**config.mk**
```make
export PLATFORM = asap7
export DESIGN_NAME = fetch_unit_flat
export DESIGN_NICKNAME = d
export VERILOG_FILES = /design/src/rtl/fetch_unit_if.sv /design/src/rtl/fetch_unit.sv /design/src/flat_wrapper.sv
export SDC_FILE = /design/constraint.sdc
export NUM_CORES = 1
export LEC_CHECK = 0
export BUFFER_PORTS_ARGS = -buffer_cell BUFx2_ASAP7_75t_R
export CAP_MARGIN = 20
export CORE_MARGIN = 1
export CORE_UTILIZATION = 45
export CORNER = BC
export DETAILED_ROUTE_END_ITERATION = 10
export PLACE_DENSITY = 0.78
export SLEW_MARGIN = 15
export SYNTH_ARGS = -nofsm -noshare
export SYNTH_HDL_FRONTEND = slang
export SYNTH_SLANG_ARGS = --single-unit
```
**constraint.sdc**
```tcl
# times in ps, capacitances in fF
create_clock -name clk -period 250 [get_ports clk]
set_input_delay 0 -clock clk [delete_from_list [all_inputs] [get_ports clk]]
set_output_delay 0 -clock clk [all_outputs]
set_load 1 [all_outputs]
```
**src/rtl/fetch_unit_if.sv**
```systemverilog
// Fetch-stage bus: pipeline controls in, instruction-memory port, F/D register payload out.
interface fetch_unit_if;
  localparam int unsigned XLEN   = 32;
  localparam int unsigned EXC_W  = 5;

  logic             halt;
  logic             req;
  logic             eret_req;
  logic [XLEN-1:0]  epc;
  logic             d_redirect;
  logic [XLEN-1:0]  d_target;
  logic             d_is_bj;
  logic [XLEN-1:0]  imem_addr;
  logic [XLEN-1:0]  imem_rdata;
  logic [XLEN-1:0]  f_pc;
  logic [XLEN-1:0]  f_instr;
  logic             f_new_instr;
  logic [EXC_W-1:0] f_excCode;
  logic             f_delaySlot;

  // Fetch unit side
  modport master (
    input  halt, req, eret_req, epc, d_redirect, d_target, d_is_bj, imem_rdata,
    output imem_addr, f_pc, f_instr, f_new_instr, f_excCode, f_delaySlot
  );

  // Pipeline / memory environment side
  modport slave (
    output halt, req, eret_req, epc, d_redirect, d_target, d_is_bj, imem_rdata,
    input  imem_addr, f_pc, f_instr, f_new_instr, f_excCode, f_delaySlot
  );
endinterface

```
**src/rtl/fetch_unit.sv**
```systemverilog
// F stage of the 5-stage MIPS pipeline: PC register, next-PC selection and
// fetch-address (AdEL) checking.
// Optional feature macro: FETCH_ADDR_CHECK_EN enables AdEL detection for
// misaligned fetches and fetches outside [IM_BASE, IM_BASE + 4*IM_WORDS).
module fetch_unit #(
  parameter logic [31:0] RESET_PC   = 32'h0000_3000,
  parameter logic [31:0] EXC_VECTOR = 32'h0000_4180
`ifdef FETCH_ADDR_CHECK_EN
  ,
  parameter logic [31:0] IM_BASE    = 32'h0000_3000,
  parameter int unsigned IM_WORDS   = 4096
`endif
) (
  input  logic          clk,
  input  logic          reset,
  fetch_unit_if.master  bus
);

  localparam int unsigned XLEN     = 32;
  localparam int unsigned EXC_W    = 5;
  localparam logic [EXC_W-1:0] EXC_NONE = EXC_W'(0);
  localparam logic [EXC_W-1:0] EXC_ADEL = EXC_W'(4);

  logic [XLEN-1:0] pc_q;
  logic [XLEN-1:0] pc_d;
  logic            adel;

  // Next-PC priority: reset > req > eret > halt > redirect > sequential.
  always_comb begin
    pc_d = pc_q + XLEN'(4);
    if (reset) begin
      pc_d = RESET_PC;
    end else if (bus.req) begin
      pc_d = EXC_VECTOR;
    end else if (bus.eret_req) begin
      pc_d = bus.epc;
    end else if (bus.halt) begin
      pc_d = pc_q;
    end else if (bus.d_redirect) begin
      pc_d = bus.d_target;
    end
  end

  // PC register.
  always_ff @(posedge clk) begin
    pc_q <= pc_d;
  end

`ifdef FETCH_ADDR_CHECK_EN
  // Window bounds in 33 bits so the exclusive end never wraps to zero.
  localparam logic [XLEN:0] WIN_LO = {1'b0, IM_BASE};
  localparam logic [XLEN:0] WIN_HI = WIN_LO + ((XLEN+1)'(IM_WORDS) << 2);

  // Misaligned or out-of-window fetch raises AdEL.
  always_comb begin
    adel = (pc_q[1:0] != 2'b00)
        || ({1'b0, pc_q} <  WIN_LO)
        || ({1'b0, pc_q} >= WIN_HI);
  end
`else
  // Address checking compiled out.
  always_comb begin
    adel = 1'b0;
  end
`endif

  // F outputs follow the PC; eret squash overrides AdEL.
  always_comb begin
    bus.imem_addr   = pc_q;
    bus.f_pc        = pc_q;
    bus.f_instr     = bus.imem_rdata;
    bus.f_new_instr = 1'b1;
    bus.f_excCode   = EXC_NONE;
    bus.f_delaySlot = bus.d_is_bj;
    if (bus.eret_req) begin
      bus.f_instr     = '0;
      bus.f_new_instr = 1'b0;
      bus.f_delaySlot = 1'b0;
    end else if (adel) begin
      bus.f_instr     = '0;
      bus.f_excCode   = EXC_ADEL;
    end
  end

endmodule

```
**src/flat_wrapper.sv**
```systemverilog
// flat-port wrapper written by rule: the top's interface ports become plain ports
module fetch_unit_flat 
#(
  parameter logic [31:0] RESET_PC   = 32'h0000_3000,
  parameter logic [31:0] EXC_VECTOR = 32'h0000_4180

)
  (clk, reset, bus_halt, bus_req, bus_eret_req, bus_epc, bus_d_redirect, bus_d_target, bus_d_is_bj, bus_imem_rdata, bus_imem_addr, bus_f_pc, bus_f_instr, bus_f_new_instr, bus_f_excCode, bus_f_delaySlot);
  fetch_unit_if bus_i ();
  input  logic clk;
  input  logic reset;
  input wire logic [$bits(bus_i.halt)-1:0] bus_halt;
  input wire logic [$bits(bus_i.req)-1:0] bus_req;
  input wire logic [$bits(bus_i.eret_req)-1:0] bus_eret_req;
  input wire logic [$bits(bus_i.epc)-1:0] bus_epc;
  input wire logic [$bits(bus_i.d_redirect)-1:0] bus_d_redirect;
  input wire logic [$bits(bus_i.d_target)-1:0] bus_d_target;
  input wire logic [$bits(bus_i.d_is_bj)-1:0] bus_d_is_bj;
  input wire logic [$bits(bus_i.imem_rdata)-1:0] bus_imem_rdata;
  output wire logic [$bits(bus_i.imem_addr)-1:0] bus_imem_addr;
  output wire logic [$bits(bus_i.f_pc)-1:0] bus_f_pc;
  output wire logic [$bits(bus_i.f_instr)-1:0] bus_f_instr;
  output wire logic [$bits(bus_i.f_new_instr)-1:0] bus_f_new_instr;
  output wire logic [$bits(bus_i.f_excCode)-1:0] bus_f_excCode;
  output wire logic [$bits(bus_i.f_delaySlot)-1:0] bus_f_delaySlot;
  assign bus_i.halt = bus_halt;
  assign bus_i.req = bus_req;
  assign bus_i.eret_req = bus_eret_req;
  assign bus_i.epc = bus_epc;
  assign bus_i.d_redirect = bus_d_redirect;
  assign bus_i.d_target = bus_d_target;
  assign bus_i.d_is_bj = bus_d_is_bj;
  assign bus_i.imem_rdata = bus_imem_rdata;
  assign bus_imem_addr = bus_i.imem_addr;
  assign bus_f_pc = bus_i.f_pc;
  assign bus_f_instr = bus_i.f_instr;
  assign bus_f_new_instr = bus_i.f_new_instr;
  assign bus_f_excCode = bus_i.f_excCode;
  assign bus_f_delaySlot = bus_i.f_delaySlot;
  fetch_unit #(.RESET_PC(RESET_PC), .EXC_VECTOR(EXC_VECTOR)) u_core (.clk(clk), .reset(reset), .bus(bus_i));
endmodule
```
==> results_dict.tcl, run 1 <==
set metrics [dict create \
    drv_slew 0 \
    synth_ff_type "DFFHQNx1" \
    finalCoreUtilization 0.6152 \
    dieWidth_um 12.38 \
    dieHeight_um 12.38 \
    cts_root_buffer "BUFx2" \
    maxCapViolations 0 \
    wl_m2_um 517 \
    post-route-period-util 0.9328 \
    numPlacedInstances 666 \
    routabilityCongestion 0.5450 \
    power.leakage_uw 0.03977 \
    cp_max_fo 12 \
    busiest_layer "M2" \
    grt_max_degree 63 \
    rr_startpoint "u_core.bus.f_pc[5]$_SDFFE_PP0P_" \
    io_pins 206 \
    htree_num_levels 2 \
    cp.required_ps 289 \
    max_slew_margin 0.6150 \
    arrival_ps 273 \
    final.setup.tns_ps 0 \
    grt_pass1_vias 4817 \
    holdPathStages 4 \
    routed-wl-m4_um 222 \
    dr.pass1.iters 3 \
    largest_register_ffs 32 \
    yosysUniqueCellTypes 38 \
    initial_core_util 0.4581 \
    ir_worst_vdd_v 0.003236 \
    synthesis.area_um2 48.48 \
    ff2ff_path_depth 5 \
    use_m3 0.2164 \
    end_kind "register" \
    max_freq_ghz 4.288 \
    antenna_cells 0 \
    fin_cells 720 \
    fin_nets 747 \
    fp.dieArea_um2 153.2 \
    dr_total_vias 5018 \
    routed_via_density 6.969 \
    syn-instance-count 446 \
    grt_pass1_wl_mm 2.225 \
    whs_endpoint "u_core.bus.f_pc[25]$_SDFFE_PP0P_" \
    r2r-end "u_core.bus.f_pc[17]$_SDFFE_PP0P_" \
    grtUsageTotal 0.1105 \
    min_from "bus_d_target[25]" \
    synth_area_per_cell_um2 0.1087 \
    powerDensity_mw_per_mm2 9042 \
    drc 0 \
    finalCriticalPeriod_ps 233.2 \
    ys_seq_area_frac 0.1925 \
    m4_usage 0.04158 \
    groute.layer.m2.usage 0.2464 \
    cts_tree "built" \
    drt-total-wl_mm 1.464 \
    violations "negative hold slack" \
    drtAntennaViolNets 0 \
    post_cts.repair.setup_buffers 0 \
    globalRouteOverflowTotal 0 \
    num-fill-cells 605 \
    worst_pin_slew_ps 123.2 \
    holdCritPathClass "input pin to register" \
    setup_viol 0 \
    ys_warn_count 1 \
    drive_above_1_share 0.6196 \
    rsz0062_at_grt "no" \
    drt-initial-drc-count 107 \
    hpwlAfterDp_mm 1.136 \
    syn_to_final_growth_pct 34.29 \
    ys_seq_elements 32 \
    setup.worst_path.class "register to register" \
    clockBufferDepth 2 \
    port_buffers 200 \
    cts.clk_slew.worst_paths_ps 24 \
    wl_m3_um 646 \
    cp-start-kind "register" \
    synthArstFlopShare 0 \
    cts-buffers-inserted 5 \
    hold_slack_ps -0.1823 \
    reg2reg_slack_ps 17 \
    outcome "finished, violations left" \
    finalClockSkew_ps 2.814 \
    wl_per_cell_um 2.033 \
    insertion_delay_ps 38 \
    hold_viol 1 \
    rows 38 \
    coreArea_um2 105.8 \
    cts_resized 0 \
    cts.sinks 32 \
]
## cell families after synthesis
kind of cell	Yosys count	share of synthesized area
AO/OA/AOI/OAI	150	0.3654
XOR/XNOR	2	0.006617
buffers and inverters	111	0.1489
flip-flops	32	0.1925
other	1	0.0009023
AND/OR/NAND/NOR	150	0.2857
## worst max-delay path by stage
stage                                        to  depth (start not counted)  slack [ps]                       startpoint
2_1_floorplan  u_core.bus.f_pc[22]$_SDFFE_PP0P_                          6          45  u_core.bus.f_pc[8]$_SDFFE_PP0P_
3_3_place_gp   u_core.bus.f_pc[17]$_SDFFE_PP0P_                          4          31  u_core.bus.f_pc[5]$_SDFFE_PP0P_
4_1_cts        u_core.bus.f_pc[17]$_SDFFE_PP0P_                          5          20  u_core.bus.f_pc[5]$_SDFFE_PP0P_
3_5_place_dp   u_core.bus.f_pc[17]$_SDFFE_PP0P_                          4          28  u_core.bus.f_pc[5]$_SDFFE_PP0P_
6_report       u_core.bus.f_pc[17]$_SDFFE_PP0P_                          5          17  u_core.bus.f_pc[5]$_SDFFE_PP0P_
5_1_grt        u_core.bus.f_pc[17]$_SDFFE_PP0P_                          5          13  u_core.bus.f_pc[5]$_SDFFE_PP0P_
## layer usage
metal	part of all wire	vias to the layer above
M5	0.053	0
M4	0.15	85
M3	0.44	440
M1	-	1932
M6	0	0
M7	0	-
M2	0.35	2561
## repair_timing
item                       CTS  global route
hold endpoints to repair    25             0
setup endpoints to repair    0             0
hold buffers                47             0
## cells in the mapped netlist, types with 2 or more instances
master	instances	area [um^2]
BUFx2	67	4.884
AND2x2	50	4.374
INVx1	40	1.750
DFFHQNx1	32	9.331
AO21x1	30	2.624
OA21x2	29	2.960
OA211x2	27	3.149
OAI21x1	22	2.566
OR4x1	22	2.245
OR3x1	19	1.662
NAND2x1	17	1.487
AOI21x1	14	1.633
AND3x1	11	0.9623
OR2x2	10	0.8748
NOR2x1	9	0.7873
AO32x1	6	0.6998
OA31x2	5	1.094
OR5x1	5	0.5832
AOI211x1	4	0.6998
AO22x1	3	0.3937
AO31x2	3	0.6998
BUFx3	2	0.1750
NOR3x1	2	0.3208
OR4x2	2	0.2333
XNOR2x2	2	0.3208
## worst max-delay path: stages, from the launching register on
cell and delay [ps]:
DFFHQNx1 53, OR4x1 44, OR4x1 64, AO21x1 26, AO33x2 30, BUFx2 14
## where the power goes
group	switching, uW	internal (uW)
Sequential	13.8	204
Combinational	105	139
Clock	67.8	59.0
## cell type report
| cell class | instances | area, um^2 | share of cell area |
|---|---|---|---|
| Timing Repair Buffer | 258 | 19.03 | 0.2923 |
| Sequential cell | 32 | 9.331 | 0.1433 |
| Tap cell | 76 | 2.216 | 0.03404 |
| Tie cell | 5 | 0.2187 | 0.003359 |
| Multi-Input combinational cell | 302 | 31.89 | 0.4898 |
| Inverter | 40 | 1.750 | 0.02688 |
| Clock buffer | 7 | 0.6707 | 0.01030 |
## layout by cell type, fill, tap and decap left out, drive strengths merged, types with 3 or more instances in the layout
| master | synthesis | routed |
|---|---|---|
| INV | 40 | 40 |
| OR5 | 5 | 5 |
| OAI21 | 22 | 22 |
| AND3 | 11 | 11 |
| OR4 | 24 | 24 |
| AOI211 | 4 | 4 |
| AOI21 | 14 | 14 |
| AO21 | 30 | 30 |
| AO22 | 3 | 3 |
| NAND2 | 17 | 17 |
| OA31 | 5 | 5 |
| AO32 | 6 | 6 |
| OA211 | 27 | 27 |
| NOR2 | 9 | 9 |
| OR2 | 10 | 10 |
| AND2 | 50 | 50 |
| OA21 | 29 | 29 |
| AO31 | 3 | 3 |
| DFFHQN | 32 | 32 |
| BUF | 71 | 265 |
| TIELO | 1 | 5 |
| OR3 | 20 | 20 |
## per-stage QoR
stage / power (uW) / area (um^2) / setup slack, ps
after floorplan: 377.1 / 48.65 / 45.44
after global placement: 447.6 / 61.00 / 30.98
after detailed placement: 450.2 / 61.00 / 28.26
after CTS: 586.6 / 65.10 / 20.40
after global routing: 604.3 / 65.10 / 13.21
final: 588.6 / 65.10 / 16.79
Power figures use the tool's default switching activity.
==> run 2, diff against run 1 <==
--- a/config.mk
+++ b/config.mk
@@ -11,7 +11,9 @@
 export CORE_UTILIZATION = 45
 export CORNER = BC
 export DETAILED_ROUTE_END_ITERATION = 10
+export HOLD_SLACK_MARGIN = 5.0
 export PLACE_DENSITY = 0.78
+export SKIP_LAST_GASP = 1
 export SLEW_MARGIN = 15
 export SYNTH_ARGS = -nofsm -noshare
 export SYNTH_HDL_FRONTEND = slang
==> run 2 against run 1 <==
Effect of this change:
- the run now ends clean
- flip-flop and latch count stayed put
- highest routed layer unchanged
- die area stayed put
- sequential share of layout area is 0.27 points lower
- critical path depth stayed put
- critical path type unchanged
- largest power group unchanged
- combinational power is 2% higher
- clock power hardly changed
- clock skew is 0.069 ps higher
==> results_dict.tcl, run 2 (same netlist as run 1, synthesis figures left out) <==
set metrics [dict create \
    outcome "complete, no violations" \
    routed_via_density 6.943 \
    drc 0 \
    drtAntennaViolNets 0 \
    final.setup.tns_ps 0 \
    finalClockSkew_ps 2.882 \
    reg2reg_slack_ps 17 \
    drv_slew 0 \
    dr_total_vias 5117 \
    wl_per_cell_um 2.000 \
    rows 38 \
    dieHeight_um 12.38 \
    cp_num_cells 5 \
    setup.worst_path.class "register to register" \
    postCtsHoldBufs 63 \
    antenna_cells 0 \
    post-route-period-util 0.9300 \
    cts_tree "built" \
    internal_power_uw 406.4 \
    routabilityCongestion 0.5450 \
    finalCoreUtilization 0.6269 \
    cp-start-kind "register" \
    finalCriticalPeriod_ps 232.5 \
    pwr-share-seq 0.366 \
    powerDensity_mw_per_mm2 8966 \
    arrival_ps 272 \
    grt_pass1_wl_mm 2.245 \
    insertion_delay_ps 38 \
    drt-initial-drc-count 112 \
    crit_family "simple AND/OR/NAND/NOR gates" \
    p_sw_uw 188.3 \
    layout_commonest_cell "BUFx2" \
    dieWidth_um 12.38 \
    min_from "bus_d_target[17]" \
    port_buffers 200 \
    cts_root_buffer "BUFx2" \
    pwr-share-comb 0.421 \
    htree_num_levels 2 \
    dr.pass1.iters 3 \
    hpwlAfterDp_mm 1.136 \
    post_cts.repair.setup_buffers 0 \
    drive_above_1_share 0.6293 \
    cts.clk_slew.worst_paths_ps 24 \
    wl_m3_um 646 \
    coreArea_um2 105.8 \
    path_common_cell "OR4x1" \
    fp.dieArea_um2 153.2 \
    holdPathStages 5 \
    cts.sinks 32 \
    fin_nets 764 \
    r2r-end "u_core.bus.f_pc[17]$_SDFFE_PP0P_" \
    grtUsageTotal 0.1115 \
    final_cell_mix "BUFx2 (270), AND2x2 (50), INVx1 (40)" \
    drt-total-wl_mm 1.474 \
    cpMaxStageDelayCell "OR4x1" \
    power.leakage_uw 0.04055 \
    rr_startpoint "u_core.bus.f_pc[5]$_SDFFE_PP0P_" \
    p_clk_frac 0.213 \
    hold_viol 0 \
    maxCapViolations 0 \
    max_slew_margin 0.6145 \
    cts-buffers-inserted 5 \
    largest_register_ffs 32 \
    ir_worst_vdd_v 0.003250 \
    clockBufferDepth 2 \
    setup_viol 0 \
    rsz0062_at_grt "no" \
    io_pins 206 \
    globalRouteOverflowTotal 0 \
    initial_core_util 0.4581 \
    ff2ff_path_depth 5 \
    p_sw_frac 0.3167 \
    end_kind "register" \
    slowest_delay_ps 64 \
    whs_endpoint "u_core.bus.f_pc[17]$_SDFFE_PP0P_" \
    worst_pin_slew_ps 123.4 \
    wl_m2_um 526 \
    path_cells "OR4x1, OR4x1, AO21x1, AO33x2, BUFx2" \
    grt_max_degree 63 \
    cp_max_fo 12 \
    grt_pass1_vias 4870 \
    max_freq_ghz 4.301 \
    cp.required_ps 289 \
    routed-wl-m4_um 220 \
    holdCritPathClass "input pin to register" \
    path_buf_inv 1 \
    cts_resized 0 \
    syn_to_final_growth_pct 36.84 \
]
run 2: worst min-delay path: cells and delay by family:
kind	cells	cell delay, ps
compound gates	3	33
buf+inv	2	24
run 2: final cells by class:
class                   count  area (um^2)
fillers                   595        39.48
clock buffers               7       0.6707
inverters                  40        1.750
flip-flops and latches     32        9.331
multi-input cells         302        31.89
tie cells                   5       0.2187
repair buffers            275        20.27
well taps                  76        2.216
run 2: metal layers:
layer  part of all wire  global-route usage  up-vias
M1                    -                   -     1966
M2                 0.36              0.2490     2608
M3                 0.44              0.2176      453
M4                 0.15             0.04132       90
M5                0.055             0.03674        0
M6                    0                   0        0
M7                    0                   0        -
run 2: worst max path at each step:
| stage | endpoint | slack (ps) | start |
|---|---|---|---|
| CTS | u_core.bus.f_pc[17]$_SDFFE_PP0P_ | 20 | u_core.bus.f_pc[5]$_SDFFE_PP0P_ |
| detailed placement | u_core.bus.f_pc[17]$_SDFFE_PP0P_ | 28 | u_core.bus.f_pc[5]$_SDFFE_PP0P_ |
| global placement | u_core.bus.f_pc[17]$_SDFFE_PP0P_ | 31 | u_core.bus.f_pc[5]$_SDFFE_PP0P_ |
| floorplan | u_core.bus.f_pc[22]$_SDFFE_PP0P_ | 45 | u_core.bus.f_pc[8]$_SDFFE_PP0P_ |
| finish | u_core.bus.f_pc[17]$_SDFFE_PP0P_ | 17 | u_core.bus.f_pc[5]$_SDFFE_PP0P_ |
| global route | u_core.bus.f_pc[17]$_SDFFE_PP0P_ | 13 | u_core.bus.f_pc[5]$_SDFFE_PP0P_ |
run 2: power groups by stage:
stage               sequential (uW)  combinational (uW)  clock [uW]
floorplan                       223                 154           0
global placement                225                 223           0
detailed placement              225                 225           0
CTS                             218                 250         125
global route                    219                 261         131
finish                          218                 250         126
run 2: stage by stage:
| step | area [um^2] | total power, uW | std cells | hold slack [ps] | worst slack [ps] |
|---|---|---|---|---|---|
| after floorplan | 48.65 | 377.1 | 450 | 5.117 | 45.44 |
| after global placement | 61.00 | 447.6 | 666 | 16.13 | 30.98 |
| after detailed placement | 61.00 | 450.2 | 666 | 16.39 | 28.26 |
| after CTS | 66.27 | 592.6 | 736 | 5.086 | 20.40 |
| after global routing | 66.34 | 611.0 | 737 | 5.190 | 13.21 |
| final | 66.34 | 594.8 | 737 | 5.403 | 17.50 |
